## config.mk

```make
export PLATFORM = ihp-sg13g2
export DESIGN_NAME = byte_divider
export DESIGN_NICKNAME = d
export VERILOG_FILES = /design/src/rtl/byte_divider.sv
export SDC_FILE = /design/constraint.sdc
export NUM_CORES = 1
export LEC_CHECK = 0
export BUFFER_PORTS_ARGS = -buffer_cell sg13g2_buf_2
export CORE_ASPECT_RATIO = 1.75
export CORE_MARGIN = 20
export CORE_UTILIZATION = 50
export DETAILED_ROUTE_END_ITERATION = 10
export PLACE_DENSITY = 0.73
export SETUP_SLACK_MARGIN = 0.05
export SLEW_MARGIN = 20
export SYNTH_ARGS = -nofsm -noshare
export SYNTH_HDL_FRONTEND = slang
export SYNTH_SLANG_ARGS = --single-unit
```

## constraint.sdc

```tcl
create_clock -name clk -period 1.85 [get_ports clk]
set_input_delay 0.2775 -clock clk [delete_from_list [all_inputs] [get_ports clk]]
set_output_delay 0.2775 -clock clk [all_outputs]
set_load 0.005 [all_outputs]
```

## src/rtl/byte_divider.sv

```systemverilog
// Restoring divider: one quotient bit per clock, start/busy/done handshake.
// Latency WIDTH_N cycles from accept to done (same-edge done for divide-by-zero).
module byte_divider #(
  parameter int WIDTH_N = 16,
  parameter int WIDTH_D = 8
) (
  input  logic               clk,
  input  logic               reset,
  input  logic               start,
  input  logic [WIDTH_N-1:0] dividend,
  input  logic [WIDTH_D-1:0] divisor,
  output logic               busy,
  output logic               done,
  output logic [WIDTH_N-1:0] quotient,
  output logic [WIDTH_D-1:0] remainder,
  output logic               div_by_zero
);

  localparam int CW = $clog2(WIDTH_N) + 1;

  typedef enum logic [1:0] {S_IDLE, S_DIVIDE, S_DONE} state_t;

  state_t             state, state_nxt;
  logic [WIDTH_N-1:0] q_sh, q_sh_nxt;
  logic [WIDTH_D:0]   p_rem, p_rem_nxt;
  logic [WIDTH_D-1:0] d_lat, d_lat_nxt;
  logic [CW-1:0]      cnt, cnt_nxt;
  logic [WIDTH_N-1:0] quot_nxt;
  logic [WIDTH_D-1:0] rem_nxt;
  logic               dbz_nxt, done_nxt;

  // P's MSB is always zero after a restore step; including it in the
  // trial value keeps the compare exact without changing the result.
  logic [WIDTH_D+1:0] trial;
  logic               ge;

  assign trial = {p_rem, q_sh[WIDTH_N-1]};
  assign ge    = (trial >= {2'b00, d_lat});
  assign busy  = (state == S_DIVIDE);

  always_comb begin
    state_nxt = state;
    q_sh_nxt  = q_sh;
    p_rem_nxt = p_rem;
    d_lat_nxt = d_lat;
    cnt_nxt   = cnt;
    quot_nxt  = quotient;
    rem_nxt   = remainder;
    dbz_nxt   = div_by_zero;
    done_nxt  = 1'b0;
    case (state)
      S_IDLE: begin
        if (start) begin
          if (divisor != '0) begin
            q_sh_nxt  = dividend;
            p_rem_nxt = '0;
            d_lat_nxt = divisor;
            cnt_nxt   = CW'(WIDTH_N);
            state_nxt = S_DIVIDE;
          end else begin
            quot_nxt  = '1;
            rem_nxt   = dividend[WIDTH_D-1:0];
            dbz_nxt   = 1'b1;
            done_nxt  = 1'b1;
            state_nxt = S_DONE;
          end
        end
      end
      S_DIVIDE: begin
        p_rem_nxt = ge ? (WIDTH_D+1)'(trial - {2'b00, d_lat}) : trial[WIDTH_D:0];
        q_sh_nxt  = {q_sh[WIDTH_N-2:0], ge};
        cnt_nxt   = cnt - CW'(1);
        if (cnt == CW'(1)) begin
          quot_nxt  = q_sh_nxt;
          rem_nxt   = p_rem_nxt[WIDTH_D-1:0];
          dbz_nxt   = 1'b0;
          done_nxt  = 1'b1;
          state_nxt = S_DONE;
        end
      end
      S_DONE:  state_nxt = S_IDLE;
      default: state_nxt = S_IDLE;
    endcase
  end

  always_ff @(posedge clk or negedge reset) begin
    if (!reset) begin
      state       <= S_IDLE;
      q_sh        <= '0;
      p_rem       <= '0;
      d_lat       <= '0;
      cnt         <= '0;
      quotient    <= '0;
      remainder   <= '0;
      div_by_zero <= 1'b0;
      done        <= 1'b0;
    end else begin
      state       <= state_nxt;
      q_sh        <= q_sh_nxt;
      p_rem       <= p_rem_nxt;
      d_lat       <= d_lat_nxt;
      cnt         <= cnt_nxt;
      quotient    <= quot_nxt;
      remainder   <= rem_nxt;
      div_by_zero <= dbz_nxt;
      done        <= done_nxt;
    end
  end

endmodule

```

==> flow_summary_export.csv, run 1 <==
group,metric,value,unit
clock_tree,cts_tree,"built",
drt,wl_per_cell,24.58,um
synthesis,synthesis.area,6116,um2
global_route,grtUsageTotal,7.354,%
setup_path,cp_data_arrival_time,1690,ps
setup_path,cp-start-kind,"register",
finish,post-route-util,64.90,%
setup_path,critical_path_required,2010,ps
clock_tree,cts_sinks,66,
drt,first_iter_violations,164,
global_route,grt_max_degree,17,
placement,place_hpwl,8972,um
synthesis,syn-num-nets,396,
setup_path,worst-path-max-fanout,8,
clock_tree,htree_num_levels,4,
pwr,power_leakage,308.8,nW
setup_path,slowest_delay,240,ps
pwr,ir_worst_vdd,0.007097,V
placement,port_buffers,53,
floorplan,die-width,123.6,um
setup_path,crit_type,"register to register",
timing,rsz0062_at_grt,"no",
synthesis,ys.flop_type,"dfrbpq_1",
drt,vias,2889,
clock_tree,cts_setup_buffers,0,
floorplan,initial_core_util,52.66,%
finish,drive_gt1_share,19.45,%
job,maxCapViolCount,0,
setup_path,crit_slowest_cell,"buf_1",
floorplan,die_area,23030,um2
synthesis,ys_ff_latch,66,
timing,worst_slack,316.3,ps
setup_path,cp_num_buf_inv,1,
timing,max_freq,0.6520,GHz
finish,insertedDiodeCount,0,
drt,viasPerCell,6.108,
floorplan,num_io_pins,54,
floorplan,tap_cells,0,
pwr,power_per_cell_area,950.0,nW/um2
finish,nets,488,
hold_path,holdPathEnd,"d_lat[7]",
timing,finalHoldViolCount,0,
synthesis,synthMostInstantiatedCell,"o21ai_1",
setup_path,path_cells,"nand2b_1 -> nor2_1 -> nor4_1 -> o21ai_1 -> buf_1 -> a22oi_1 -> xnor2_1 -> o21ai_1",
drt,drt_wl_total,11630,um
run_status,outcome,"complete, but fails checks",
hold_path,hp-start,"divisor[7]",
finish,register_area,3233,um2
timing,worst_slew_pin_slew,279.1,ps
clock_tree,cts_root_buffer,"buf_8",
timing,finalCritPeriodShare,82.90,%
synthesis,yosys_warnings,1,
finish,multi_input_area,2522,um2
global_route,grt_pass1_vias,2851,
timing,setup_violations,0,
global_route,grt_pass1_wl,18550,um
synthesis,netlist.area_leader.share,52.87,%
timing,slew_viol_final,0,
timing,maxSlewHeadroom,88.87,%
drt,drc,0,
synthesis,synth.largest_area_cell,"dfrbpq_1",
clock_tree,ctsLongestPathBuffers,2,
clock_tree,clk_latency,290,ps
setup_path,timing.critical_path.mode_cell,"o21ai_1",
floorplan,fp.dieH,186.3,um
timing,fin_tns_setup,0,ps
global_route,grt.overflow.total,0,
drt,dr.pass1.iters,4,
setup_path,rr_startpoint,"d_lat[4]",
placement,gp_congestion,0.5323,
global_route,grt_antenna_before_repair,0,
setup_path,r2r.worst_path.cells,8,
finish,syn_to_final_growth,23.23,%
synthesis,ys_top_cells_by_count,"68 x o21ai_1, 66 x dfrbpq_1, 46 x nand2_1, 26 x inv_1, 22 x and2_1",
clock_tree,cts_buffers,17,
synthesis,synth_cell_types,34,
setup_path,cp-end-kind,"register",
timing,fin_crit,1534,ps
synthesis,syn_inst,369,
setup_path,reg2reg_to,"remainder[5]",
setup_path,critical_path.top_delay_family,"simple AND/OR/NAND/NOR gates",
synthesis,seq_area_frac_synth,52.87,%
run_status,failed_checks,"fanout limit",
drt,ant_nets,0,
clock_tree,ctsHoldBuffers,0,
placement,pre_cts_slack,277.5,ps
synthesis,yosys-top-cells-area,"dfrbpq_1 53%, o21ai_1 10%, nand2_1 5.5%",
hold_path,hold_class,"input pin to register",
setup_path,r2r_slack,320,ps
clock_tree,ctsResizeCount,0,
floorplan,core,11610,um2
timing,drv_fanout,1,
floorplan,placementRows,37,
finish,n_fill_cell,572,
synthesis,syn_avg_cell_area,16.58,um2
clock_tree,cts.clk_slew.worst_paths,30,ps
timing,skew,3.785,ps
hold_path,holdPathStages,2,
-- layout make-up --
class | count | share of cell area (%)
Inverter | 29 | 2.215
Sequential cell | 66 | 42.90
Clock inverter | 14 | 1.011
Timing Repair Buffer | 94 | 10.47
Multi-Input combinational cell | 253 | 33.46
Clock buffer | 17 | 9.942
-- kinds of logic after synthesis --
| group | count (synthesis) | share of synthesized area (%) |
|---|---|---|
| AO/OA/AOI/OAI | 117 | 19.07 |
| AND/OR/NAND/NOR | 114 | 16.35 |
| flip-flops | 66 | 52.87 |
| buffers and inverters | 50 | 5.904 |
| XOR/XNOR | 12 | 2.848 |
| multiplexers | 10 | 2.967 |
-- power breakdown --
group          total, W  internal [W]  switching (W)
registers       0.00320       0.00286       0.000340
logic           0.00213      0.000970        0.00116
clock network   0.00183       0.00131       0.000517
-- flip-flops by register name, indices dropped and copies added (netlist names) --
signal	count
remainder	8
div_by_zero	1
d_lat	8
quotient	16
q_sh	16
state	2
done	1
cnt	5
p_rem	9
-- how the worst max path moves through the flow --
stage	depth (start not counted)	to	slack (ps)	startpoint
6_report	8	remainder[5]	320	d_lat[4]
3_3_place_gp	9	quotient[7]	290	divisor[6]
2_1_floorplan	8	remainder[6]	620	p_rem[0]
3_5_place_dp	9	quotient[10]	280	divisor[6]
4_1_cts	8	remainder[5]	320	d_lat[4]
5_1_grt	8	p_rem[2]	180	d_lat[4]
-- per-layer routing --
metal   vias up  global-route usage (%)  wire, um
Metal1     1517                       -         -
Metal2     1290                   21.12      6787
Metal3       82                   9.886      4415
Metal4        0                       0       425
Metal5        -                       0         0
-- stage by stage --
step | total power, W | std cells | area, um2 | hold slack, ps
finish | 0.007160 | 473 | 7537 | 187.2
floorplan | 0.004674 | 369 | 6116 | 270.2
CTS | 0.007200 | 473 | 7537 | 177.4
global route | 0.007560 | 473 | 7537 | 166.5
global placement | 0.005251 | 442 | 6711 | 282.7
detailed placement | 0.005325 | 442 | 6711 | 289.6
-- placed cells by master, fill, tap and decap left out, drive strengths merged --
cell type	instances
and2	22
or4	1
nor4	6
a22oi	12
nand2	46
a221oi	5
o21ai	68
xor2	4
dfrbpq	66
a21oi	27
inv	43
nor2b	4
and4	1
xnor2	8
or3	2
nand3b	1
a21o	5
or2	1
nand3	3
buf	111
nor3	3
nand4	3
nand2b	10
and3	1
mux2	10
nor2	10
No activity file was read; power rests on OpenSTA's default activity.
==> run 2, diff against run 1 <==
--- a/config.mk
+++ b/config.mk
@@ -5,12 +5,13 @@
 export SDC_FILE = /design/constraint.sdc
 export NUM_CORES = 1
 export LEC_CHECK = 0
+export ABC_AREA = 1
 export BUFFER_PORTS_ARGS = -buffer_cell sg13g2_buf_2
 export CORE_ASPECT_RATIO = 1.75
 export CORE_MARGIN = 20
 export CORE_UTILIZATION = 50
 export DETAILED_ROUTE_END_ITERATION = 10
-export PLACE_DENSITY = 0.73
+export PLACE_DENSITY = 0.74
 export SETUP_SLACK_MARGIN = 0.05
 export SLEW_MARGIN = 20
 export SYNTH_ARGS = -nofsm -noshare
==> constraint.sdc (replaced) <==
create_clock -name clk -period 1.6 [get_ports clk]
set_input_delay 0.24 -clock clk [delete_from_list [all_inputs] [get_ports clk]]
set_output_delay 0.24 -clock clk [all_outputs]
set_load 0.005 [all_outputs]
==> run 2 against run 1 <==
  * The run ends with fanout limit, setup timing unresolved
  * Core utilization increased by 2.2 points
  * Largest cell class unchanged
  * Critical endpoint is now remainder[7]
  * Power up 6.1%
  * Register-to-register slack lost 380 ps
==> flow_summary_export.csv, run 2 <==
group,metric,value,unit
global_route,grtUsageTotal,7.494,%
floorplan,num_io_pins,54,
synthesis,ys_ff_latch,66,
synthesis,synthMostInstantiatedCell,"nand2_1",
timing,drv_fanout,1,
clock_tree,htree_num_levels,4,
drt,viasPerCell,5.557,
job,maxCapViolCount,0,
finish,insertedDiodeCount,0,
synthesis,syn-num-nets,390,
drt,vias,2884,
placement,placed_cell_area,6565,um2
finish,nets,534,
drt,drt_wl_total,11450,um
timing,fin_crit,1663,ps
timing,finalCritPeriodShare,104.0,%
global_route,grt.overflow.total,0,
floorplan,die-width,120.9,um
synthesis,yosys_warnings,1,
drt,dr.pass1.iters,4,
drt,ant_nets,0,
timing,max_freq,0.6012,GHz
run_status,failed_checks,"fanout limit, setup timing",
setup_path,cp-end-kind,"register",
setup_path,cp-startpoint,"d_lat[0]",
drt,wl_per_cell,22.05,um
hold_path,hold_class,"input pin to register",
hold_path,hp-start,"divisor[0]",
synthesis,synthesis.area,5732,um2
setup_path,crit_type,"register to register",
drt,drc,0,
finish,drive_gt1_share,21.39,%
placement,pre_cts_slack,-59.45,ps
timing,worst_slack,-63.21,ps
timing,maxSlewHeadroom,89.56,%
pwr,ir_worst_vdd,0.009561,V
floorplan,tap_cells,0,
clock_tree,cts_sinks,66,
synthesis,netlist.area_leader.share,56.41,%
placement,port_buffers,53,
global_route,grt_pass1_vias,2847,
clock_tree,cts_buffers,17,
setup_path,worst-path-max-fanout,7,
timing,setup_violations,12,
timing,worst_slew_pin_slew,261.8,ps
synthesis,seq_area_frac_synth,56.41,%
clock_tree,cts_tree,"built",
floorplan,initial_core_util,52.23,%
global_route,grt_max_degree,17,
setup_path,cp-start-kind,"register",
synthesis,syn_inst,363,
finish,largest_registers,"q_sh x16, quotient x16, p_rem x9",
pwr,power_per_cell_area,1033,nW/um2
clock_tree,cts.clk_slew.worst_paths,30,ps
synthesis,ys.flop_type,"dfrbpq_1",
timing,finalHoldViolCount,0,
clock_tree,ctsLongestPathBuffers,2,
timing,skew,4.495,ps
finish,layout_commonest_cell,"buf_1",
floorplan,placementRows,36,
clock_tree,cts_root_buffer,"buf_4",
floorplan,die_area,21970,um2
drt,first_iter_violations,211,
setup_path,critical_path_required,1820,ps
synthesis,ys_top_cells_by_count,"73 x nand2_1, 66 x dfrbpq_1, 38 x nor2_1, 32 x inv_1, 31 x o21ai_1",
finish,final_cell_mix,"69 x buf_1, 66 x nand2_1, 63 x dfrbpq_1, 62 x buf_2, 46 x inv_1",
synthesis,syn_avg_cell_area,15.79,um2
hold_path,holdPathStages,3,
placement,place_hpwl,8399,um
setup_path,r2r.worst_path.cells,20,
global_route,grt_pass1_wl,17930,um
setup_path,rr_startpoint,"d_lat[0]",
finish,n_fill_cell,550,
placement,gp_congestion,0.5178,
finish,final_area,7357,um2
timing,rsz0062_at_grt,"yes",
finish,syn_to_final_growth,28.36,%
run_status,outcome,"complete, but fails checks",
synthesis,synth_cell_types,23,
pwr,power_leakage,273.7,nW
setup_path,cp_data_arrival_time,1880,ps
timing,slew_viol_final,0,
clock_tree,clk_latency,330,ps
global_route,grt_antenna_before_repair,0,
floorplan,core,10970,um2
floorplan,fp.dieH,181.6,um
timing,fin_tns_setup,-354.8,ps
synthesis,synth.largest_area_cell,"dfrbpq_1",
synthesis,yosys-top-cells-area,"dfrbpq_1 56%, nand2_1 9.2%, o21ai_1 4.9%",
run 2: path summary, 6_finish.rpt:
| kind | to | slack, ps |
|---|---|---|
| setup / recovery | remainder[7] | -60 |
| min in group asynchronous | quotient[9] | 120 |
| hold reg to reg | quotient[0] | 290 |
| setup reg to reg | remainder[7] | -60 |
| max in group asynchronous | remainder[6] | 1000 |
| hold / removal | d_lat[0] | 90 |
run 2: critical path, stage by stage, from the launching register on:
cell,delay [ps]
dfrbpq_2,200
inv_4,30
nor2_2,60
o21ai_1,100
nand2_1,70
nand2_2,60
nand2_2,50
nand2_2,60
nand2_2,40
nand3_1,100
nand3_1,80
nand2_2,50
nand2_2,40
nand3_1,100
buf_8,110
nor2_2,90
buf_8,110
nand2_2,40
o21ai_1,50
nor2_1,60
nor2_1,50
run 2: final cells by class:
| cell class | count | area, um2 | share of cell area (%) |
|---|---|---|---|
| sequential | 66 | 3239 | 44.02 |
| multi-input combinational | 248 | 2223 | 30.21 |
| timing repair buffer | 139 | 1225 | 16.65 |
| clock buffer | 17 | 391.9 | 5.327 |
| inverter | 35 | 203.2 | 2.762 |
| clock inverter | 14 | 76.20 | 1.036 |
run 2: repair_timing:
item,4_1_cts,5_1_grt
setup buffers,34,7
pin swaps,7,9
gates resized for setup,11,7
hold buffers,0,0
endpoints found under the setup margin,19,20
run 2: kinds of logic after synthesis:
| family | synth area share [%] |
|---|---|
| AND/OR/NAND/NOR | 22.83 |
| AO/OA/AOI/OAI | 11.39 |
| flip-flops | 56.41 |
| buffers and inverters | 5.382 |
| XOR/XNOR | 3.039 |
| multiplexers | 0.9497 |
run 2: metal layers:
metal	vias to the layer above	wire length, um	part of all wire [%]	GRT usage (%)
Metal1	1535	-	-	-
Metal2	1270	6626	58	20.98
Metal3	79	4344	38	10.03
Metal4	0	475	4.1	0.1050
Metal5	-	0	0	0
run 2: power breakdown:
group | switching, W | internal (W)
registers | 0.000275 | 0.00325
logic | 0.00151 | 0.00131
clock network | 0.000479 | 0.000779
total | 0.00226 | 0.00534
run 2: per-stage QoR:
step / hold slack (ps) / util (%) / power [W] / std cells
5_1_grt: 55.90 / 67.05 / 0.008064 / 519
6_report: 90.98 / 67.05 / 0.007600 / 519
3_3_place_gp: 278.6 / 59.76 / 0.005883 / 452
4_1_cts: 72.54 / 66.70 / 0.007544 / 517
2_1_floorplan: 267.9 / - / 0.005019 / 363
3_5_place_dp: 283.0 / 59.82 / 0.005990 / 453
==> run 3, diff against run 2 <==
--- a/config.mk
+++ b/config.mk
@@ -9,9 +9,9 @@
 export BUFFER_PORTS_ARGS = -buffer_cell sg13g2_buf_2
 export CORE_ASPECT_RATIO = 1.75
 export CORE_MARGIN = 20
-export CORE_UTILIZATION = 50
+export CORE_UTILIZATION = 38
 export DETAILED_ROUTE_END_ITERATION = 10
-export PLACE_DENSITY = 0.74
+export GPL_TIMING_DRIVEN = 0
 export SETUP_SLACK_MARGIN = 0.05
 export SLEW_MARGIN = 20
 export SYNTH_ARGS = -nofsm -noshare
==> run 3 against run 2 <==
  * The flow still finishes with violations (fanout limit, setup timing)
  * Global-route usage decreased by 0.73 points
  * Critical endpoint is now remainder[2]
  * Non-clock buffer count decreased by 13
  * Combinational power about the same
  * Routed wire length increased by 8.7%
  * Clock-buffer cell count unchanged
  * Core utilization decreased by 15 points
  * Power increased by 11%
  * Clock power increased by 69%
==> flow_summary_export.csv, run 3 (synthesized netlist as in run 2, its figures left out) <==
group,metric,value,unit
run_status,outcome,"complete, but fails checks",
run_status,failed_checks,"fanout limit, setup timing",
placement,port_buffers,53,
finish,post-route-util,51.81,%
floorplan,core,14710,um2
finish,largest_registers,"q_sh x16, quotient x16, p_rem x9",
drt,first_iter_violations,152,
setup_path,rr_startpoint,"d_lat[0]",
global_route,grt_antenna_before_repair,0,
finish,final_area,7620,um2
setup_path,r2r.worst_path.cells,22,
placement,placed_cell_area,6401,um2
placement,place_hpwl,9437,um
finish,drive_gt1_share,22.33,%
drt,wl_metal3,4839,um
floorplan,tap_cells,0,
hold_path,holdPathEnd,"d_lat[0]",
timing,drv_fanout,1,
timing,finalHoldViolCount,0,
timing,worst_slack,-29.97,ps
setup_path,cp-end-kind,"register",
placement,pre_cts_slack,-381.6,ps
pwr,ir_worst_vdd,0.01002,V
clock_tree,cts_buffers,17,
global_route,grt.overflow.total,0,
floorplan,num_io_pins,54,
finish,nets,521,
setup_path,cp-start-kind,"register",
global_route,grt_pass1_wl,19560,um
timing,fin_tns_setup,-111.2,ps
setup_path,critical_path_required,1780,ps
timing,slew_viol_final,0,
finish,layout_commonest_cell,"nand2_1",
timing,maxSlewHeadroom,89.56,%
clock_tree,cts.clk_slew.worst_paths,30,ps
timing,finalCritPeriodShare,101.9,%
drt,drt_wl_total,12440,um
timing,rsz0062_at_grt,"yes",
job,maxCapViolCount,0,
hold_path,holdPathStages,3,
global_route,grtUsageTotal,6.763,%
pwr,power_per_cell_area,1111,nW/um2
setup_path,r2r_slack,-30,ps
setup_path,crit_type,"register to register",
timing,fin_crit,1630,ps
drt,wl_per_cell,24.59,um
drt,wl_metal4,503,um
floorplan,initial_core_util,38.97,%
drt,drc,0,
timing,worst_slew_pin_slew,261.9,ps
placement,gp_congestion,0.5061,
hold_path,hold_class,"input pin to register",
timing,max_freq,0.6135,GHz
pwr,power_leakage,494.3,nW
drt,ant_nets,0,
clock_tree,cts_sinks,66,
global_route,grt_max_degree,17,
finish,syn_to_final_growth,32.95,%
setup_path,reg2reg_to,"remainder[2]",
drt,dr.pass1.iters,4,
clock_tree,clk_latency,300,ps
clock_tree,cts_root_buffer,"buf_8",
clock_tree,htree_num_levels,4,
clock_tree,ctsLongestPathBuffers,2,
floorplan,die-width,132.8,um
floorplan,placementRows,42,
setup_path,worst-path-max-fanout,8,
timing,holdWs,123.9,ps
global_route,grt_pass1_vias,2864,
timing,setup_violations,8,
clock_tree,cts_tree,"built",
finish,n_fill_cell,854,
floorplan,die_area,26900,um2
hold_path,hp-start,"divisor[0]",
clock_tree,ctsHoldBuffers,0,
floorplan,fp.dieH,202.5,um
drt,vias,2888,
timing,skew,20.28,ps
drt,viasPerCell,5.708,
finish,final_cell_mix,"66 x nand2_1, 62 x dfrbpq_1, 61 x buf_2, 58 x buf_1, 46 x inv_1",
setup_path,cp_data_arrival_time,1810,ps
drt,wl_metal2,7098,um
finish,insertedDiodeCount,0,
## run 3: cell count changes in the layout (fill, tap and decap cells not counted), sizes merged
cell | before | now
buf | 156 | 143
## run 3: per-layer routing
metal | global-route usage (%) | up-vias | share of wire, %
Metal5 | 0 | - | 0
Metal4 | 0.1898 | 0 | 4.0
Metal3 | 9.237 | 77 | 39
Metal2 | 18.79 | 1303 | 57
Metal1 | - | 1508 | -
## run 3: how the worst max path moves through the flow
stage	cells after the start	end	from	slack (ps)
3_5_place_dp	11	quotient[8]	divisor[6]	-380
3_3_place_gp	9	quotient[6]	divisor[6]	-280
5_1_grt	21	remainder[1]	d_lat[0]	-170
2_1_floorplan	19	remainder[1]	d_lat[1]	150
6_report	22	remainder[2]	d_lat[0]	-30
4_1_cts	20	remainder[1]	d_lat[1]	-50
## run 3: worst max-delay path, cell delays in order (launching register included)
cell	delay (ps)
dfrbpq_2	180
inv_2	30
nor2_2	30
o21ai_1	120
nand2_1	80
nand2_2	50
nand2_2	50
nand2_2	40
nand2_2	50
nand3_1	50
nand3_1	120
nand2_2	50
nand2_2	50
nand3_1	40
buf_4	90
buf_8	70
nor2_2	30
buf_8	100
buf_8	70
nand2_2	30
nand3_1	70
nand2_1	40
nand2_1	40
## run 3: repair_timing
| item | in CTS | in global routing |
|---|---|---|
| pin swaps | 11 | 12 |
| setup buffers | 27 | 8 |
| gates resized for setup | 11 | 22 |
| setup endpoints to repair | 28 | 49 |
## run 3: per-stage QoR
stage / std cells / total power, W
2_1_floorplan: 363 / 0.005019
3_3_place_gp: 416 / 0.005700
5_1_grt: 506 / 0.008953
4_1_cts: 499 / 0.008269
6_report: 506 / 0.008465
3_5_place_dp: 442 / 0.005896
## run 3: final cells by class
type | instances | area, um2 | area share (%)
Timing Repair Buffer | 112 | 1012 | 13.29
Clock inverter | 14 | 76.20 | 1.000
Inverter | 35 | 199.6 | 2.619
Sequential cell | 66 | 3241 | 42.52
Clock buffer | 17 | 749.3 | 9.833
Buffer | 14 | 108.9 | 1.429
Multi-Input combinational cell | 248 | 2234 | 29.31
## run 3: power breakdown
part | internal, W | switching (W)
clock network | 0.00152 | 0.000607
logic | 0.00127 | 0.00155
registers | 0.00325 | 0.000268
total | 0.00604 | 0.00242
